File: src/rtl/cordic_fixed_to_float_pipe.sv
// rtl/cordic_fixed_to_float_pipe.sv - three-stage Q1.20 fixed-point to IEEE-754 single converter
module cordic_fixed_to_float_pipe #(
    parameter int WIDTH     = 21,
    parameter int FRAC_BITS = 20
) (
    input  logic             clock,
    input  logic             aclr,
    input  logic             clk_en,
    input  logic             in_valid,
    input  logic [WIDTH-1:0] fixed_in,
    output logic             out_valid,
    output logic [31:0]      result
);

    localparam int PW = $clog2(WIDTH);

    logic             s1_valid_q, s1_sign_q;
    logic [WIDTH-1:0] s1_mag_q;
    logic             s2_valid_q, s2_sign_q, s2_zero_q;
    logic [WIDTH-1:0] s2_mag_q;
    logic [PW-1:0]    s2_lead_q;
    logic             out_valid_q;
    logic [31:0]      result_q;

    logic [WIDTH-1:0] mag_d;
    logic [PW-1:0]    lead_d;
    logic [7:0]       exp_d;
    logic [WIDTH-1:0] frac_d;
    logic [5:0]       shamt_d;
    logic [22:0]      mant_d;
    logic [31:0]      pack_d;

    // -1.0 negates to 2^20, which still fits the unsigned magnitude
    assign mag_d = fixed_in[WIDTH-1] ? -fixed_in : fixed_in;

    always_comb begin
        lead_d = '0;
        for (int i = 0; i < WIDTH; i++) begin
            if (s1_mag_q[i]) begin
                lead_d = PW'(i);
            end
        end
    end

    // Hidden bit dropped, remaining bits left-aligned into the 23-bit mantissa
    always_comb begin
        exp_d   = 8'(127 + int'(s2_lead_q) - FRAC_BITS);
        frac_d  = s2_mag_q & ~(WIDTH'(1) << s2_lead_q);
        shamt_d = 6'(23 - int'(s2_lead_q));
        mant_d  = 23'(64'(frac_d) << shamt_d);
        pack_d  = s2_zero_q ? 32'h0 : {s2_sign_q, exp_d, mant_d};
    end

    always_ff @(posedge clock) begin
        if (aclr) begin
            s1_valid_q  <= 1'b0;
            s1_sign_q   <= 1'b0;
            s1_mag_q    <= '0;
            s2_valid_q  <= 1'b0;
            s2_sign_q   <= 1'b0;
            s2_zero_q   <= 1'b0;
            s2_mag_q    <= '0;
            s2_lead_q   <= '0;
            out_valid_q <= 1'b0;
            result_q    <= 32'h0;
        end else if (clk_en) begin
            s1_valid_q  <= in_valid;
            s1_sign_q   <= fixed_in[WIDTH-1];
            s1_mag_q    <= mag_d;
            s2_valid_q  <= s1_valid_q;
            s2_sign_q   <= s1_sign_q;
            s2_zero_q   <= (s1_mag_q == '0);
            s2_mag_q    <= s1_mag_q;
            s2_lead_q   <= lead_d;
            out_valid_q <= s2_valid_q;
            if (s2_valid_q) begin
                result_q <= pack_d;
            end
        end
    end

    assign out_valid = out_valid_q;
    assign result    = result_q;

endmodule

File: config.mk
export PLATFORM = asap7
export DESIGN_NAME = cordic_fixed_to_float_pipe
export DESIGN_NICKNAME = d
export VERILOG_FILES = /design/src/rtl/cordic_fixed_to_float_pipe.sv
export SDC_FILE = /design/constraint.sdc
export NUM_CORES = 1
export LEC_CHECK = 0
export ABC_AREA = 1
export BUFFER_PORTS_ARGS = -buffer_cell BUFx2_ASAP7_75t_R
export CAP_MARGIN = 40
export CORE_MARGIN = 1
export CORE_UTILIZATION = 60
export CORNER = WC
export DETAILED_ROUTE_END_ITERATION = 6
export PLACE_DENSITY = 0.88
export SLEW_MARGIN = 20
export SYNTH_ARGS = -nofsm -noshare
export SYNTH_HDL_FRONTEND = slang
export SYNTH_SLANG_ARGS = --single-unit
File: constraint.sdc
# times in ps, capacitances in fF
create_clock -name clock -period 530 [get_ports clock]
set_clock_uncertainty 10 [all_clocks]
set_input_delay 53 -clock clock [delete_from_list [all_inputs] [get_ports clock]]
set_output_delay 53 -clock clock [all_outputs]
set_load 0.5 [all_outputs]
File: asap7_excerpts/config.mk
# Some lines of asap7/config.mk
# A value set with ?= is a default, which the design's own settings replace.
export DONT_USE_CELLS          = *x1p*_ASAP7* *xp*_ASAP7*
export DONT_USE_CELLS          += SDF* ICG*
export IO_PLACER_H             ?= M4
export IO_PLACER_V             ?= M5
export MIN_ROUTING_LAYER       ?= M2
export MIN_CLK_ROUTING_LAYER   ?= M4
export MAX_ROUTING_LAYER       ?= M7
File: asap7_excerpts/tech.lef
# Some lines of asap7/lef/asap7_tech_1x_201209.lef
LAYER M2
  TYPE ROUTING ;
  DIRECTION HORIZONTAL ;
  WIDTH 0.018 ;
  PITCH 0.045 0.036 ;
END M2
LAYER M3
  TYPE ROUTING ;
  DIRECTION VERTICAL ;
  PITCH 0.036 ;
  WIDTH 0.018 ;
END M3
LAYER M4
  TYPE ROUTING ;
  DIRECTION HORIZONTAL ;
  PITCH 0.048 ;
  WIDTH 0.024 ;
END M4
LAYER M5
  TYPE ROUTING ;
  DIRECTION VERTICAL ;
  PITCH 0.048 ;
  WIDTH 0.024 ;
END M5
LAYER M6
  TYPE ROUTING ;
  DIRECTION HORIZONTAL ;
  PITCH 0.064 ;
  WIDTH 0.032 ;
END M6
LAYER M7
  TYPE ROUTING ;
  DIRECTION VERTICAL ;
  PITCH 0.064 ;
  WIDTH 0.032 ;
  TYPE ROUTING ;
  DIRECTION VERTICAL ;
END M7
# Some lines of asap7/lef/asap7sc7p5t_28_R_1x_220121a.lef
SITE asap7sc7p5t
  CLASS CORE ;
  SIZE 0.054 BY 0.270 ;
END asap7sc7p5t
File: asap7_excerpts/setRC.tcl
# Some lines of asap7/setRC.tcl
# kohm/um and fF/um, for estimates until the routed wires are extracted.
set_layer_rc -layer M2 -resistance 4.62311E-02 -capacitance 1.84542E-01
set_layer_rc -layer M3 -resistance 3.63251E-02 -capacitance 1.53955E-01
set_layer_rc -layer M4 -resistance 2.03083E-02 -capacitance 1.89434E-01
set_layer_rc -layer M5 -resistance 1.93005E-02 -capacitance 1.71593E-01
set_layer_rc -layer M6 -resistance 1.18619E-02 -capacitance 1.76146E-01
set_layer_rc -layer M7 -resistance 1.25311E-02 -capacitance 1.47030E-01
set_wire_rc -signal -resistance 3.23151E-02 -capacitance 1.73323E-01
set_wire_rc -clock -resistance 5.13971E-02 -capacitance 1.44549E-01
File: asap7_excerpts/cells.lib
/* Parts of the Liberty data used for synthesis and timing (excerpt, values as in the source).
   Cells: for some kinds of gate, the type with the most instances after synthesis (run 1). It also
   covers part of the worst setup path after synthesis (run 1). Delay tables are given for some arcs
   of that path, cut to the rows and columns near its slews and loads. Of an arc's conditions, only
   those that set its delay on the path are kept. Further tables are examples, with their first few
   index points only. Units and nominal conditions, the same in each file, are given once. Other
   cells, attributes and tables are omitted. */
/* asap7/lib/NLDM/asap7sc7p5t_AO_RVT_SS_nldm_211120.lib.gz */
library (asap7sc7p5t_AO_RVT_SS_nldm_211120) {
  delay_model : table_lookup;
  capacitive_load_unit (1,ff);
  leakage_power_unit : "1pW";
  time_unit : "1ps";
  voltage_unit : "1V";
  nom_temperature : 100;
  nom_voltage : 0.63;
  operating_conditions (PVT_0P63V_100C) {
    process : 1;
    temperature : 100;
    voltage : 0.63;
  }
  lu_table_template (delay_template_7x7_x1) {
    variable_1 : input_net_transition;
    variable_2 : total_output_net_capacitance;
  }
  power_lut_template (power_template_7x7_x1) {
    variable_1 : input_transition_time;
    variable_2 : total_output_net_capacitance;
  }
  cell (AO21x1_ASAP7_75t_R) {
    area : 0.08748;
    leakage_power () {
      value : 1595.57;
    }
    pin (Y) {
      direction : output;
      function : "(A1 * A2) + (B)";
      timing () {
        related_pin : "A1";
        timing_sense : positive_unate;
        timing_type : combinational;
        cell_rise (delay_template_7x7_x1) {
          index_1 ("20, 40, 80");
          index_2 ("0.72, 1.44, 2.88, 5.76");
          values ( \
            "28.2136, 33.4025, 43.0214, 61.6233", \
            "32.5675, 37.8214, 47.4855, 66.1337", \
            "39.0299, 44.3527, 54.1674, 73.0159" \
          );
        }
      }
      internal_power () {
        related_pin : "B";
        when : "(!A1 * !A2)";
        rise_power (power_template_7x7_x1) {
          index_1 ("5, 10");
          index_2 ("0.72, 1.44");
          values ( \
            "0.0825674, 0.085276", \
            "0.0801757, 0.0829891" \
          );
        }
      }
    }
    pin (A1) {
      direction : input;
      capacitance : 0.514506;
      rise_capacitance : 0.514506;
      fall_capacitance : 0.50706;
    }
    pin (A2) {
      direction : input;
      capacitance : 0.528252;
      rise_capacitance : 0.528014;
      fall_capacitance : 0.528252;
    }
    pin (B) {
      direction : input;
      capacitance : 0.529141;
      rise_capacitance : 0.525341;
      fall_capacitance : 0.529141;
    }
  }
  cell (AOI21x1_ASAP7_75t_R) {
    area : 0.11664;
    pin (Y) {
      direction : output;
      function : "(!A1 * !B) + (!A2 * !B)";
      timing () {
        related_pin : "B";
        timing_sense : negative_unate;
        timing_type : combinational;
        when : "(A1 * !A2)";
        cell_rise (delay_template_7x7_x1) {
          index_1 ("20, 40");
          index_2 ("0.72, 1.44, 2.88");
          values ( \
            "19.4792, 24.1901, 33.5064", \
            "24.5949, 30.3571, 39.7861" \
          );
        }
      }
    }
    pin (A1) {
      direction : input;
      capacitance : 1.02945;
      rise_capacitance : 1.02081;
      fall_capacitance : 1.02945;
    }
    pin (A2) {
      direction : input;
      capacitance : 0.885352;
      rise_capacitance : 0.885352;
      fall_capacitance : 0.883103;
    }
    pin (B) {
      direction : input;
      capacitance : 1.06635;
      rise_capacitance : 1.06635;
      fall_capacitance : 1.06424;
    }
  }
}
/* asap7/lib/NLDM/asap7sc7p5t_INVBUF_RVT_SS_nldm_220122.lib.gz */
library (asap7sc7p5t_INVBUF_RVT_SS_nldm_211120) {
  lu_table_template (delay_template_7x7_x1) {
    variable_1 : input_net_transition;
    variable_2 : total_output_net_capacitance;
  }
  cell (BUFx4f_ASAP7_75t_R) {
    area : 0.11664;
    pin (Y) {
      direction : output;
      function : "A";
      timing () {
        related_pin : "A";
        timing_sense : positive_unate;
        timing_type : combinational;
        cell_rise (delay_template_7x7_x1) {
          index_1 ("20, 40");
          index_2 ("2.88, 5.76");
          values ( \
            "28.7591, 34.0013", \
            "35.4443, 40.6857" \
          );
        }
      }
    }
    pin (A) {
      direction : input;
      capacitance : 0.948612;
      rise_capacitance : 0.948612;
      fall_capacitance : 0.947817;
    }
  }
  cell (INVx1_ASAP7_75t_R) {
    area : 0.04374;
    leakage_power () {
      value : 707.158;
    }
    pin (Y) {
      direction : output;
      function : "!A";
    }
    pin (A) {
      direction : input;
      capacitance : 0.578766;
      rise_capacitance : 0.578766;
      fall_capacitance : 0.578112;
    }
  }
}
/* asap7/lib/NLDM/asap7sc7p5t_OA_RVT_SS_nldm_211120.lib.gz */
library (asap7sc7p5t_OA_RVT_SS_nldm_211120) {
  cell (OA21x2_ASAP7_75t_R) {
    area : 0.10206;
    leakage_power () {
      value : 2495.68;
    }
    pin (Y) {
      direction : output;
      function : "(A1 * B) + (A2 * B)";
    }
    pin (A1) {
      direction : input;
      capacitance : 0.513005;
      rise_capacitance : 0.508331;
      fall_capacitance : 0.513005;
    }
    pin (A2) {
      direction : input;
      capacitance : 0.542924;
      rise_capacitance : 0.542924;
      fall_capacitance : 0.542145;
    }
    pin (B) {
      direction : input;
      capacitance : 0.531608;
      rise_capacitance : 0.531608;
      fall_capacitance : 0.525547;
    }
  }
}
/* asap7/lib/NLDM/asap7sc7p5t_SEQ_RVT_SS_nldm_220123.lib */
library (asap7sc7p5t_SEQ_RVT_SS_nldm_220123) {
  lu_table_template (delay_template_7x7) {
    variable_1 : input_net_transition;
    variable_2 : total_output_net_capacitance;
  }
  power_lut_template (passive_power_template_7x1) {
    variable_1 : input_transition_time;
  }
  cell (DFFHQNx1_ASAP7_75t_R) {
    area : 0.2916;
    leakage_power () {
      value : 3148.24;
    }
    pin (QN) {
      direction : output;
      function : "IQN";
      timing () {
        related_pin : "CLK";
        timing_sense : non_unate;
        timing_type : rising_edge;
        cell_rise (delay_template_7x7) {
          index_1 ("5, 10, 20");
          index_2 ("0.72, 1.44");
          values ( \
            "68.8935, 76.5347", \
            "70.7005, 78.3365", \
            "74.3807, 82.0118" \
          );
        }
      }
    }
    pin (CLK) {
      direction : input;
      capacitance : 0.446638;
      rise_capacitance : 0.446567;
      fall_capacitance : 0.446638;
      internal_power () {
        when : "(!D * !QN)";
        fall_power (passive_power_template_7x1) {
          index_1 ("5, 10");
          values ( \
            "0.451302, 0.449199" \
          );
        }
      }
    }
    pin (D) {
      direction : input;
      capacitance : 0.524726;
      rise_capacitance : 0.524726;
      fall_capacitance : 0.518657;
    }
    ff (IQN,IQNN) {
      clocked_on : "CLK";
      next_state : "!D";
    }
  }
}
/* asap7/lib/NLDM/asap7sc7p5t_SIMPLE_RVT_SS_nldm_211120.lib.gz */
library (asap7sc7p5t_SIMPLE_RVT_SS_nldm_211120) {
  lu_table_template (delay_template_7x7_x1) {
    variable_1 : input_net_transition;
    variable_2 : total_output_net_capacitance;
  }
  cell (AND2x2_ASAP7_75t_R) {
    area : 0.08748;
    leakage_power () {
      value : 2258.46;
    }
    pin (Y) {
      direction : output;
      function : "(A * B)";
    }
    pin (A) {
      direction : input;
      capacitance : 0.447496;
      rise_capacitance : 0.447496;
      fall_capacitance : 0.437154;
    }
    pin (B) {
      direction : input;
      capacitance : 0.490388;
      rise_capacitance : 0.489888;
      fall_capacitance : 0.490388;
    }
  }
  cell (NOR2x1_ASAP7_75t_R) {
    area : 0.08748;
    pin (Y) {
      direction : output;
      function : "(!A * !B)";
      timing () {
        related_pin : "B";
        timing_sense : negative_unate;
        timing_type : combinational;
        cell_fall (delay_template_7x7_x1) {
          index_1 ("20, 40");
          index_2 ("0.72, 1.44");
          values ( \
            "15.4593, 19.281", \
            "20.5977, 25.8017" \
          );
        }
      }
    }
    pin (A) {
      direction : input;
      capacitance : 0.940205;
      rise_capacitance : 0.913092;
      fall_capacitance : 0.940205;
    }
    pin (B) {
      direction : input;
      capacitance : 0.955654;
      rise_capacitance : 0.955654;
      fall_capacitance : 0.953931;
    }
  }
  cell (OR3x1_ASAP7_75t_R) {
    area : 0.08748;
    pin (Y) {
      direction : output;
      function : "(A) + (B) + (C)";
      timing () {
        related_pin : "B";
        timing_sense : positive_unate;
        timing_type : combinational;
        cell_fall (delay_template_7x7_x1) {
          index_1 ("20, 40");
          index_2 ("0.72, 1.44, 2.88");
          values ( \
            "45.6194, 51.1394, 60.1678", \
            "49.9718, 55.5064, 64.4964" \
          );
        }
      }
    }
    pin (A) {
      direction : input;
      capacitance : 0.549179;
      rise_capacitance : 0.549179;
      fall_capacitance : 0.548439;
    }
    pin (B) {
      direction : input;
      capacitance : 0.510903;
      rise_capacitance : 0.504309;
      fall_capacitance : 0.510903;
    }
    pin (C) {
      direction : input;
      capacitance : 0.511424;
      rise_capacitance : 0.50249;
      fall_capacitance : 0.511424;
    }
  }
}
Word level (Yosys, flattened, before mapping)

Cells that the tools add are included.
W data, S select, Z words.

Flip-flop bits (word level): 85
Input bits: 25
Output and inout bits: 33

Add/subtract/negate cells: 4
Shift operators: 2
Mux-type cells: 22
Bitwise gates (word level): 2
Reductions and logical operators: 2

Operators by type and width:

| kind                   | number |
|---|---|
| $mux W5                | 19 |
| $mux W32               | 1 |
| $shl A21 B6 Y23        | 1 |
| $and A21 B21 Y21       | 1 |
| $logic_not A21 Y1      | 1 |
| $mux W21               | 1 |
| $neg A21 Y21           | 1 |
| $not A21 Y21           | 1 |
| $shl A1 B5 Y21 const A | 1 |
| $add A7 B5 Y8 const A  | 1 |
| $sub A8 B5 Y8 const B  | 1 |
| $sub A5 B5 Y6 const A  | 1 |
| $reduce_and A2 Y1      | 1 |
| $mux W1                | 1 |

Logic depth before layout (Yosys ltp)

Gate-level depths: netlist (run 1).

Depth after elaboration: 20
Depth in mapped cells: 12
Gate-level depth less buffers: 12

Least setup slack after synthesis (run 1)

Ideal clock, no wire load.

Kind: register to register
Start point: reg s2_lead_q[0]
End point: reg result_q[21], in the netlist result[21]
Arrival time: 405.4 ps
Data required time: 490.1 ps
Path slack: 84.8 ps
Cell stages (with the launch flop): 12
Period minus slack after synthesis: 445.2 ps
Path through: DFFHQNx1 > BUFx4f > BUFx3 > BUFx3 > AO21x1 > NOR2x1 > AOI21x1 > NOR2x1 > AOI21x1 > NOR2x1 > OR3x1 > AOI21x1

Word-level cells in the longest chain between the ends: 5

Ends and longest elaborated chain:

| what                                                                  | RTL line | RTL |
|---|---|---|
| from (decl)                                                           | 21       | `logic [PW-1:0] s2_lead_q;` |
| from (signal assigned)                                                | 74       | `s2_lead_q <= lead_d;` |
| parallel branches: the longest is 3 deep, another holds $sub A5 B5 Y6 | n/a      |  |
| $shl A21 B6 Y23 *                                                     | 50       | `mant_d = 23'(64'(frac_d) << shamt_d);` |
| $mux W32 *                                                            | 51       | `pack_d = s2_zero_q ? 32'h0 : {s2_sign_q, exp_d, mant_d};` |
| to (signal assigned)                                                  | 77       | `result_q <= pack_d;` |
| to (decl)                                                             | 23       | `logic [31:0] result_q;` |

Every way passes the cells marked *.
A chain may end at the register's enable or synchronous reset.

Final worst setup path (run 1)

Start point: reg s2_lead_q[1]
End point: reg result_q[19], in the netlist result[19]

Same word-level chain as after synthesis.

Use of the excerpt's cells after synthesis (run 1)

Instances and area:

| library cell     | number | total area (um^2) |
|---|---|---|
| INVx1            | 106    | 4.636 |
| DFFHQNx1         | 84     | 24.494 |
| AO21x1           | 84     | 7.348 |
| OA21x2           | 70     | 7.144 |
| AND2x2           | 54     | 4.724 |
| AOI21x1          | 48     | 5.599 |
| NOR2x1           | 44     | 3.849 |
| OR3x1            | 15     | 1.312 |
| BUFx4f           | 2      | 0.233 |
| other types (27) | 169    | 18.065 |
| all cells        | 676    | 77.405 |

Slew, load and delay along the worst setup path after synthesis (run 1)

Ideal clock, no wire load.

Kind: register to register
Launch clock arrival: 0.0 ps

Arcs:

| library cell | timing arc | edges      | input slew (ps) | load (fF) | arc delay (ps) | output arrival (ps) |
|---|---|---|---|---|---|---|
| DFFHQNx1     | CLK->QN    | rise->rise | 0.0             | 0.95      | 69.5           | 69.5 |
| BUFx4f       | A->Y       | rise->rise | 31.6            | 4.50      | 35.6           | 105.1 |
| BUFx3        | A->Y       | rise->rise | 22.4            | 5.69      | 38.2           | 143.3 |
| BUFx3        | A->Y       | rise->rise | 33.1            | 6.59      | 43.8           | 187.1 |
| AO21x1       | A1->Y      | rise->rise | 37.5            | 1.88      | 40.2           | 227.3 |
| NOR2x1       | B->Y       | rise->fall | 33.5            | 1.06      | 21.2           | 248.5 |
| AOI21x1      | B->Y       | fall->rise | 24.6            | 1.48      | 25.9           | 274.4 |
| NOR2x1       | B->Y       | rise->fall | 35.9            | 1.06      | 21.9           | 296.3 |
| AOI21x1      | B->Y       | fall->rise | 27.4            | 1.45      | 26.5           | 322.8 |
| NOR2x1       | B->Y       | rise->fall | 35.1            | 0.51      | 17.9           | 340.8 |
| OR3x1        | B->Y       | fall->fall | 20.5            | 0.88      | 47.0           | 387.7 |
| AOI21x1      | A2->Y      | fall->rise | 20.5            | 0.52      | 17.6           | 405.4 |

Arrival time: 405.4 ps
Data required time: 490.1 ps
Path slack: 84.8 ps

==> results of run 1 <==
-- Yosys cell counts (all sizes together), types with 7 or more instances --
cell    number  area share, %
INV        109            6.2
AO21        84            9.5
DFFHQN      84             32
OA21        70            9.2
AND2        56            6.5
AOI21       48            7.2
NOR2        45            5.2
BUF         43            4.2
NAND2       37            4.3
OAI21       16            2.4
OR3         16            1.8
AO32        15            2.3
XOR2        15            3.1
AND3         8            1.2
OA211        7            1.1
-- metrics by stage --
step / utilization [%] / power, uW / worst slack (ps)
after floorplan: - / 251 / 84.8
after global placement: 65.7 / 262 / 51.9
after detailed placement: 65.7 / 264 / 43.0
after CTS: 68.2 / 383 / 30.4
after global routing: 68.2 / 393 / 8.99
final: 68.2 / 383 / 25.4
-- routing by layer --
metal / global-route usage (%) / share of wire [%] / up-vias
M3: 22.4 / 53 / 305
M4: 3.00 / 9.0 / 42
M5: 2.32 / 1.7 / 0
M7: 0 / 0 / -
M2: 20.9 / 36 / 3024
M1: - / - / 2318
M6: 0 / 0 / 0
-- timing repair --
action | in CTS | in global routing
endpoints found under the setup margin | 0 | 0
hold buffers | 9 | 0
endpoints found under the hold margin | 9 | 0
-- layout make-up --
| type | count | area share [%] |
|---|---|---|
| clock buffer | 13 | 2.58 |
| clock inverter | 3 | 0.393 |
| inverter | 109 | 5.70 |
| multi-input combinational | 440 | 52.6 |
| sequential | 84 | 28.8 |
| tap | 82 | 2.81 |
| timing repair buffer | 82 | 7.20 |
-- logic make-up after synthesis --
group | after synthesis | share of synthesized area (%)
flops | 84 | 31.6
buf+inv | 152 | 10.5
compound gates | 253 | 34.1
xor+xnor | 17 | 3.54
simple gates | 170 | 20.2
-- power breakdown --
| group | total [uW] | switching [uW] | internal, uW |
|---|---|---|---|
| registers | 162 | 6.20 | 156 |
| logic | 97.0 | 51.9 | 44.4 |
| clock network | 124 | 54.6 | 69.1 |
-- registers in the layout, indices dropped and copies added, names as in the netlist --
register,count
s1_sign_q,1
s1_mag_q,21
s2_sign_q,1
s1_valid_q,1
s2_lead_q,5
s2_zero_q,1
result,31
out_valid,1
s2_valid_q,1
s2_mag_q,21
-- worst max-delay path, stage by stage (launching register included) --
cell and delay [ps]:
DFFHQNx1 104, BUFx3 75, NOR2x1 56, AO21x1 49, AND2x2 33, AO21x1 43, OAI21x1 31, OR3x1 37
NAND3x1 18, AOI21x1 21
-- path summary, 6_finish.rpt --
path,from,endpoint,slack [ps],cells past startpoint
setup / recovery,s2_lead_q[1],result[19],25,9
hold reg to reg,s1_sign_q,s2_sign_q,68,1
setup reg to reg,s2_lead_q[1],result[19],25,9
hold / removal,fixed_in[19],s1_mag_q[19],5,4
==> results.cfg, run 1 <==
[critical_path]
timing.critical_path.required_ps = 590
worst-endpoint-arrival_ps = 564
worst_setup_path_start_kind = flop
crit_path_end_kind = flop
timing_worst_setup_path_type = flop to flop
worstPathMaxFanout = 21

[global_route]
first_global_vias = 5344
grt_remaining_overflow = 0
grt_start_max_net_pins = 51
grt_pass1_wl_mm = 2.38
global_route.usage.total_pct = 10.1

[drt]
first_iter_violations = 138
route.vias.total = 5689
drcViolationCount = 0
m3_length_um = 767
detail_route.first_pass.iterations = 4
wl_cell_um = 1.77
antenna_left = 0
m4_wirelength_um = 130
wirelength_m2_um = 517
detail_route.wirelength_mm = 1.44
post_drt_via_cell_ratio = 7.00

[floorplan]
chipWidth_um = 13.4
core_area_um2 = 125
die-area_um2 = 178
initial_utilization_pct = 62.0
num_io_pins = 58
floorplan.rows = 41
fp.dieH_um = 13.4

[yosys]
yosys_warnings = 1
mapped_area_um2 = 77.4
post_synth_inst_count = 676
yosys.cell_types.count = 36
syn_area_per_cell_um2 = 0.115
number_of_nets_in_the_synthesized_netlist = 701
most_frequently_used_flop_master_after_synthesis = DFFHQNx1
yosysSeqAreaShare_pct = 31.6
synth_seq_cells = 84
ys_async_sr_fraction_pct = 0

[place]
dp_hpwl_mm = 1.11
detailed_place.area_um2 = 82.0
post-place-cells = 788
place_congestion = 0.577
io_buffers = 57

[cts]
clkSinkCount = 84
postCtsResizedCells = 0
clkSlewWorstSetupHoldPaths_ps = 41
tritoncts.num_buffers = 9
post-cts-setup-buffer-count = 0
tritoncts = done
clock_tree.htree_level_count = 3
clk_root_buffer_cell = BUFx4
max-clock-path-buffers = 2
clock_latency_reported_for_the_late_side_of_the_worst_skew_pair_ps = 96

[sta]
final_max_slew_viol_count = 0
worst_slew_margin_rel_pct = 32.3
worst_max_slew_pin_slew_ps = 217
fin_worst_hold_slack_ps = 4.92
period_needed_ps = 505
timing.setup.tns_ps = 0
final.period_utilization_pct = 95.2
setup_viols_final = 0
max_clock_freq_mhz = 1980
hold_vio_cnt_final = 0
grt_setup_unrepaired = no

[pwr]
static_leakage_uw = 1.07
vdd.ir_drop.worst_mv = 4.99
power_density_mw_per_mm2 = 4490

[flow_run]
maxCapViolations = 0

[final_layout]
most_frequent_cells_in_the_layout = INVx1, AO21x1, DFFHQNx1, BUFx2, OA21x2
syn2layout_area_growth_pct = 10.1
fillers = 637
multi_input_comb_area_um2 = 44.8
mostFrequentLayoutCell = INVx1
post_route_cell_area_um2 = 85.2
nNetsFinal = 751
antennaDiodeCount = 0
post_layout_nonfiller_instances = 813
post_route_cells_drive_above_1_share_pct = 35.7
final-seq-area_um2 = 24.5

[worst_hold_path]
class_of_the_worst_hold_path = input pin to flop

[run_status]
outcome = finished clean
Note: power is estimated with default switching activity, not from simulation.
==> run 2, diff against run 1 <==
Settings changed: CORE_UTILIZATION 60 to 40, PLACE_DENSITY 0.88 to 0.66.
Clock period 530 ps to 610 ps, I/O delays scaled along.
==> results.cfg, run 2 (same netlist as run 1, synthesis figures left out) <==
[run_status]
outcome = finished clean

[worst_hold_path]
class_of_the_worst_hold_path = input pin to flop
min_delay_path_depth = 4

[final_layout]
post_layout_nonfiller_instances = 828
multi_input_comb_area_um2 = 44.8
utilization_pct = 44.6
fillers = 1017
most_frequent_cells_in_the_layout = INVx1, AO21x1, DFFHQNx1, BUFx2, OA21x2
post_route_cells_drive_above_1_share_pct = 35.3
final-seq-area_um2 = 24.5
largest_register_ffs = 31
nNetsFinal = 746
mostFrequentLayoutCell = INVx1
syn2layout_area_growth_pct = 10.2
antennaDiodeCount = 0

[critical_path]
critical_path_buf_inv_count = 3
worst-endpoint-arrival_ps = 604
timing_worst_setup_path_type = flop to flop
crit_path_end_kind = flop
worstPathMaxFanout = 18
crit_path_max_incr_delay_ps = 142
timing.critical_path.required_ps = 669
worst-path-stages = 10
path_delay_family = buffers and inverters
crit_chain = INVx1 -> BUFx6f -> OR3x1 -> OA21x2 -> INVx1 -> NAND2x1 -> OAI21x1 -> AO221x1 -> OAI21x1 -> AOI21x1
timing.reg2reg.worst_path_depth = 10
timing.critical_path.slowest_stage_cell = DFFHQNx1
worst_setup_path_start_kind = flop

[cts]
max-clock-path-buffers = 2
tritoncts.num_buffers = 9
clkSlewWorstSetupHoldPaths_ps = 43
clock_tree.htree_level_count = 3
tritoncts = done
post-cts-setup-buffer-count = 0
clock_latency_reported_for_the_late_side_of_the_worst_skew_pair_ps = 98
clkSinkCount = 84
clk_root_buffer_cell = BUFx4

[flow_run]
maxCapViolations = 0

[sta]
period_needed_ps = 545
worst_slew_margin_rel_pct = 27.0
hold_vio_cnt_final = 0
max_clock_freq_mhz = 1830
grt_setup_unrepaired = no
setup_slack_ps = 64.9
timing.setup.tns_ps = 0
worst_max_slew_pin_slew_ps = 234
final_max_slew_viol_count = 0
setup_viols_final = 0
final.period_utilization_pct = 89.4

[global_route]
grt_pass1_wl_mm = 2.51
global_route.usage.total_pct = 7.69
grt_start_max_net_pins = 51
grt_remaining_overflow = 0
first_global_vias = 5184

[pwr]
power_density_mw_per_mm2 = 3820
report.power.total_uw = 326
vdd.ir_drop.worst_mv = 1.42
static_leakage_uw = 1.06

[floorplan]
floorplan.rows = 51
initial_utilization_pct = 40.5
chipWidth_um = 15.9
core_area_um2 = 191
die-area_um2 = 253
fp.dieH_um = 15.9
num_io_pins = 58

[place]
post-place-cells = 803
pre_cts_slack_ps = 76.9
io_buffers = 57
dp_hpwl_mm = 1.19
place_congestion = 0.574

[drt]
wl_cell_um = 1.86
post_drt_via_cell_ratio = 6.74
m3_length_um = 773
wirelength_m2_um = 627
m4_wirelength_um = 120
detail_route.wirelength_mm = 1.54
route.vias.total = 5583
first_iter_violations = 129
antenna_left = 0
detail_route.first_pass.iterations = 2
drcViolationCount = 0
## run 2: cell count changes in the layout (fill, tap and decap cells not counted), sizes merged
| cell | delta |
|---|---|
| BUF | -5 |
## run 2: tightest hold or removal path, delay by kind of cell
family / cells / cell delay (ps)
AOI/OAI and AO/OA: 2 / 33
buffers and inverters: 2 / 52
## run 2: cell type report
| type | instances | area share [%] |
|---|---|---|
| clock buffer | 13 | 2.43 |
| multi-input combinational | 440 | 52.5 |
| tap | 102 | 3.49 |
| sequential | 84 | 28.7 |
| inverter | 109 | 5.69 |
| clock inverter | 3 | 0.308 |
| timing repair buffer | 77 | 6.80 |
## run 2: final timing paths
check / start / endpoint / slack [ps]
hold reg to reg: s1_valid_q / s2_valid_q / 64
hold / removal: fixed_in[19] / s1_mag_q[19] / 12
setup / recovery: s2_lead_q[1] / result[22] / 65
setup reg to reg: s2_lead_q[1] / result[22] / 65
## run 2: report_power, final
group	switching (uW)	internal, uW	total [uW]
clock network	45.0	55.1	100
registers	5.87	136	142
logic	44.8	38.2	83.8
total	95.7	229	326
## run 2: repair_timing
action                                  CTS  global route
hold buffers                              8             1
endpoints found under the setup margin    0             0
hold endpoints to repair                  8             1
gates resized for setup                   0             0
## run 2: per-stage QoR
stage / hold slack [ps] / instance area [um^2]
after global placement: 67.5 / 82.3
after floorplan: 63.9 / 77.4
after global routing: 5.18 / 85.3
after detailed placement: 68.4 / 82.3
after CTS: 0.581 / 85.2
final: 12.2 / 85.3
## run 2: per-layer routing
layer	up-vias	global-route usage [%]	part of all wire (%)
M3	227	15.8	50
M1	2309	-	-
M6	0	0	0
M7	-	0	0
M4	29	2.79	7.8
M5	0	1.27	1.3
M2	3018	17.4	41
==> run 3, diff against run 2 <==
Settings changed: CORE_UTILIZATION 40 to 44, PLACE_DENSITY 0.66 to 0.7.
==> results.cfg, run 3 (same netlist as run 1, synthesis figures left out) <==
[run_status]
outcome = finished clean

[pwr]
sw_frac_of_total_pct = 29.2
pwr-share-comb_pct = 24.8
cell_internal_pwr_uw = 238
vdd.ir_drop.worst_mv = 1.25
power.switching_uw = 98.6
static_leakage_uw = 1.06
clock_power_share_pct = 33.4
pwr-share-seq_pct = 41.9
power_density_mw_per_mm2 = 3940

[cts]
clkSinkCount = 84
tritoncts = done
clock_latency_reported_for_the_late_side_of_the_worst_skew_pair_ps = 97
clock_tree.htree_level_count = 3
max-clock-path-buffers = 2
postCtsResizedCells = 0
tritoncts.num_buffers = 9
clkSlewWorstSetupHoldPaths_ps = 42
clk_root_buffer_cell = BUFx4

[critical_path]
timing.reg2reg.worst_path_depth = 10
timing.critical_path.required_ps = 672
crit_path_end_kind = flop
timing.rr.start = s2_lead_q[1]
worst-endpoint-arrival_ps = 599
reg2reg_slack_ps = 73
worst_r2r_endpoint = result[19]
timing.critical_path.slowest_stage_cell = DFFHQNx1
worst_setup_path_start_kind = flop
timing_worst_setup_path_type = flop to flop
crit_path_max_incr_delay_ps = 115
critical_path_buf_inv_count = 2
worstPathMaxFanout = 19
path_delay_family = simple AND/OR/NAND/NOR gates
crit_chain = BUFx2 -> NOR2x1 -> AO21x1 -> AND2x2 -> AO21x1 -> NOR2x1 -> INVx1 -> OAI21x1 -> NAND3x1 -> AOI21x1

[drt]
wl_cell_um = 1.82
post_drt_via_cell_ratio = 6.62
route.vias.total = 5443
detail_route.first_pass.iterations = 4
drcViolationCount = 0
antenna_left = 0
first_iter_violations = 132
detail_route.wirelength_mm = 1.49

[flow_run]
maxCapViolations = 0

[sta]
timing.setup.tns_ps = 0
worst_max_slew_pin_slew_ps = 219
max_clock_freq_mhz = 1860
final_max_slew_viol_count = 0
setup_slack_ps = 72.5
worst_slew_margin_rel_pct = 31.6
hold_vio_cnt_final = 0
setup_viols_final = 0
final.period_utilization_pct = 88.1
grt_setup_unrepaired = no
period_needed_ps = 537

[worst_hold_path]
class_of_the_worst_hold_path = input pin to flop
min_delay_path_depth = 4
hold_start = fixed_in[19]
worstHoldEndpoint = s1_mag_q[19]

[global_route]
global_route.usage.m4_pct = 2.16
global_route.usage.m3_pct = 15.9
first_global_vias = 5174
grt_remaining_overflow = 0
global_route.usage.total_pct = 8.15
grt_pass1_wl_mm = 2.46
grtUsagem2_pct = 19.2
grt_start_max_net_pins = 51
top_usage_layer = M2

[place]
io_buffers = 57
dp_hpwl_mm = 1.15
pre_cts_slack_ps = 84.5
place_congestion = 0.556

[floorplan]
floorplan.rows = 48
fp.dieH_um = 15.3
die-area_um2 = 233
core_area_um2 = 171
initial_utilization_pct = 45.1
chipWidth_um = 15.3
num_io_pins = 58

[final_layout]
mostFrequentLayoutCell = INVx1
post_route_cells_drive_above_1_share_pct = 35.3
largest_register_ffs = 31
nNetsFinal = 746
antennaDiodeCount = 0
most_frequent_cells_in_the_layout = INVx1, AO21x1, DFFHQNx1, BUFx2, OA21x2
syn2layout_area_growth_pct = 10.5
## run 3: what timing repair did
| item | 4_1_cts | 5_1_grt |
|---|---|---|
| setup endpoints to repair | 0 | 0 |
| hold buffers | 9 | 0 |
| endpoints found under the hold margin | 9 | 0 |
| setup buffers | 0 | 0 |
## run 3: routing by layer
| layer | vias up | wire, um |
|---|---|---|
| M1 | 2308 | - |
| M2 | 2856 | 623 |
| M3 | 239 | 724 |
| M4 | 40 | 106 |
| M5 | 0 | 37 |
| M6 | 0 | 0 |
| M7 | - | 0 |
## run 3: area by class of cell
cell class | count | area (um^2)
sequential | 84 | 24.5
clock inverter | 3 | 0.525
clock buffer | 13 | 2.35
tap | 96 | 2.80
multi-input combinational | 440 | 44.8
timing repair buffer | 77 | 5.67
fill | 927 | 85.9
inverter | 109 | 4.86
## run 3: power groups by stage
stage / logic, uW / registers, uW / clock network, uW
final: 83.5 / 141 / 113
after global routing: 87.9 / 142 / 118
after CTS: 83.5 / 141 / 114
after detailed placement: 82.5 / 147 / 0
after global placement: 81.9 / 146 / 0
after floorplan: 73.3 / 145 / 0
## run 3: worst max-delay path by stage
stage	startpoint	endpoint	slack, ps	depth (start not counted)
floorplan	s2_lead_q[0]	result[21]	165	11
global placement	s2_lead_q[0]	result[22]	90	9
detailed placement	s2_lead_q[1]	result[19]	85	10
CTS	s2_lead_q[1]	result[19]	75	10
global route	s2_lead_q[1]	result[19]	52	10
finish	s2_lead_q[1]	result[19]	73	10
## run 3: stage by stage
step | utilization, % | cell area (um^2) | hold WS (ps) | total power [uW] | std cells
5_1_grt | 49.9 | 85.5 | 6.24 | 348 | 822
2_1_floorplan | - | 77.4 | 63.9 | 219 | 676
6_report | 49.9 | 85.5 | 11.8 | 337 | 822
4_1_cts | 49.9 | 85.5 | 8.68 | 338 | 822
3_3_place_gp | 47.8 | 82.0 | 67.6 | 228 | 797
3_5_place_dp | 47.8 | 82.0 | 67.6 | 229 | 797
## run 3: worst min-delay path, stage by stage
cell	delay, ps
BUFx2	23
BUFx2	29
AOI21x1	18
AOI21x1	14
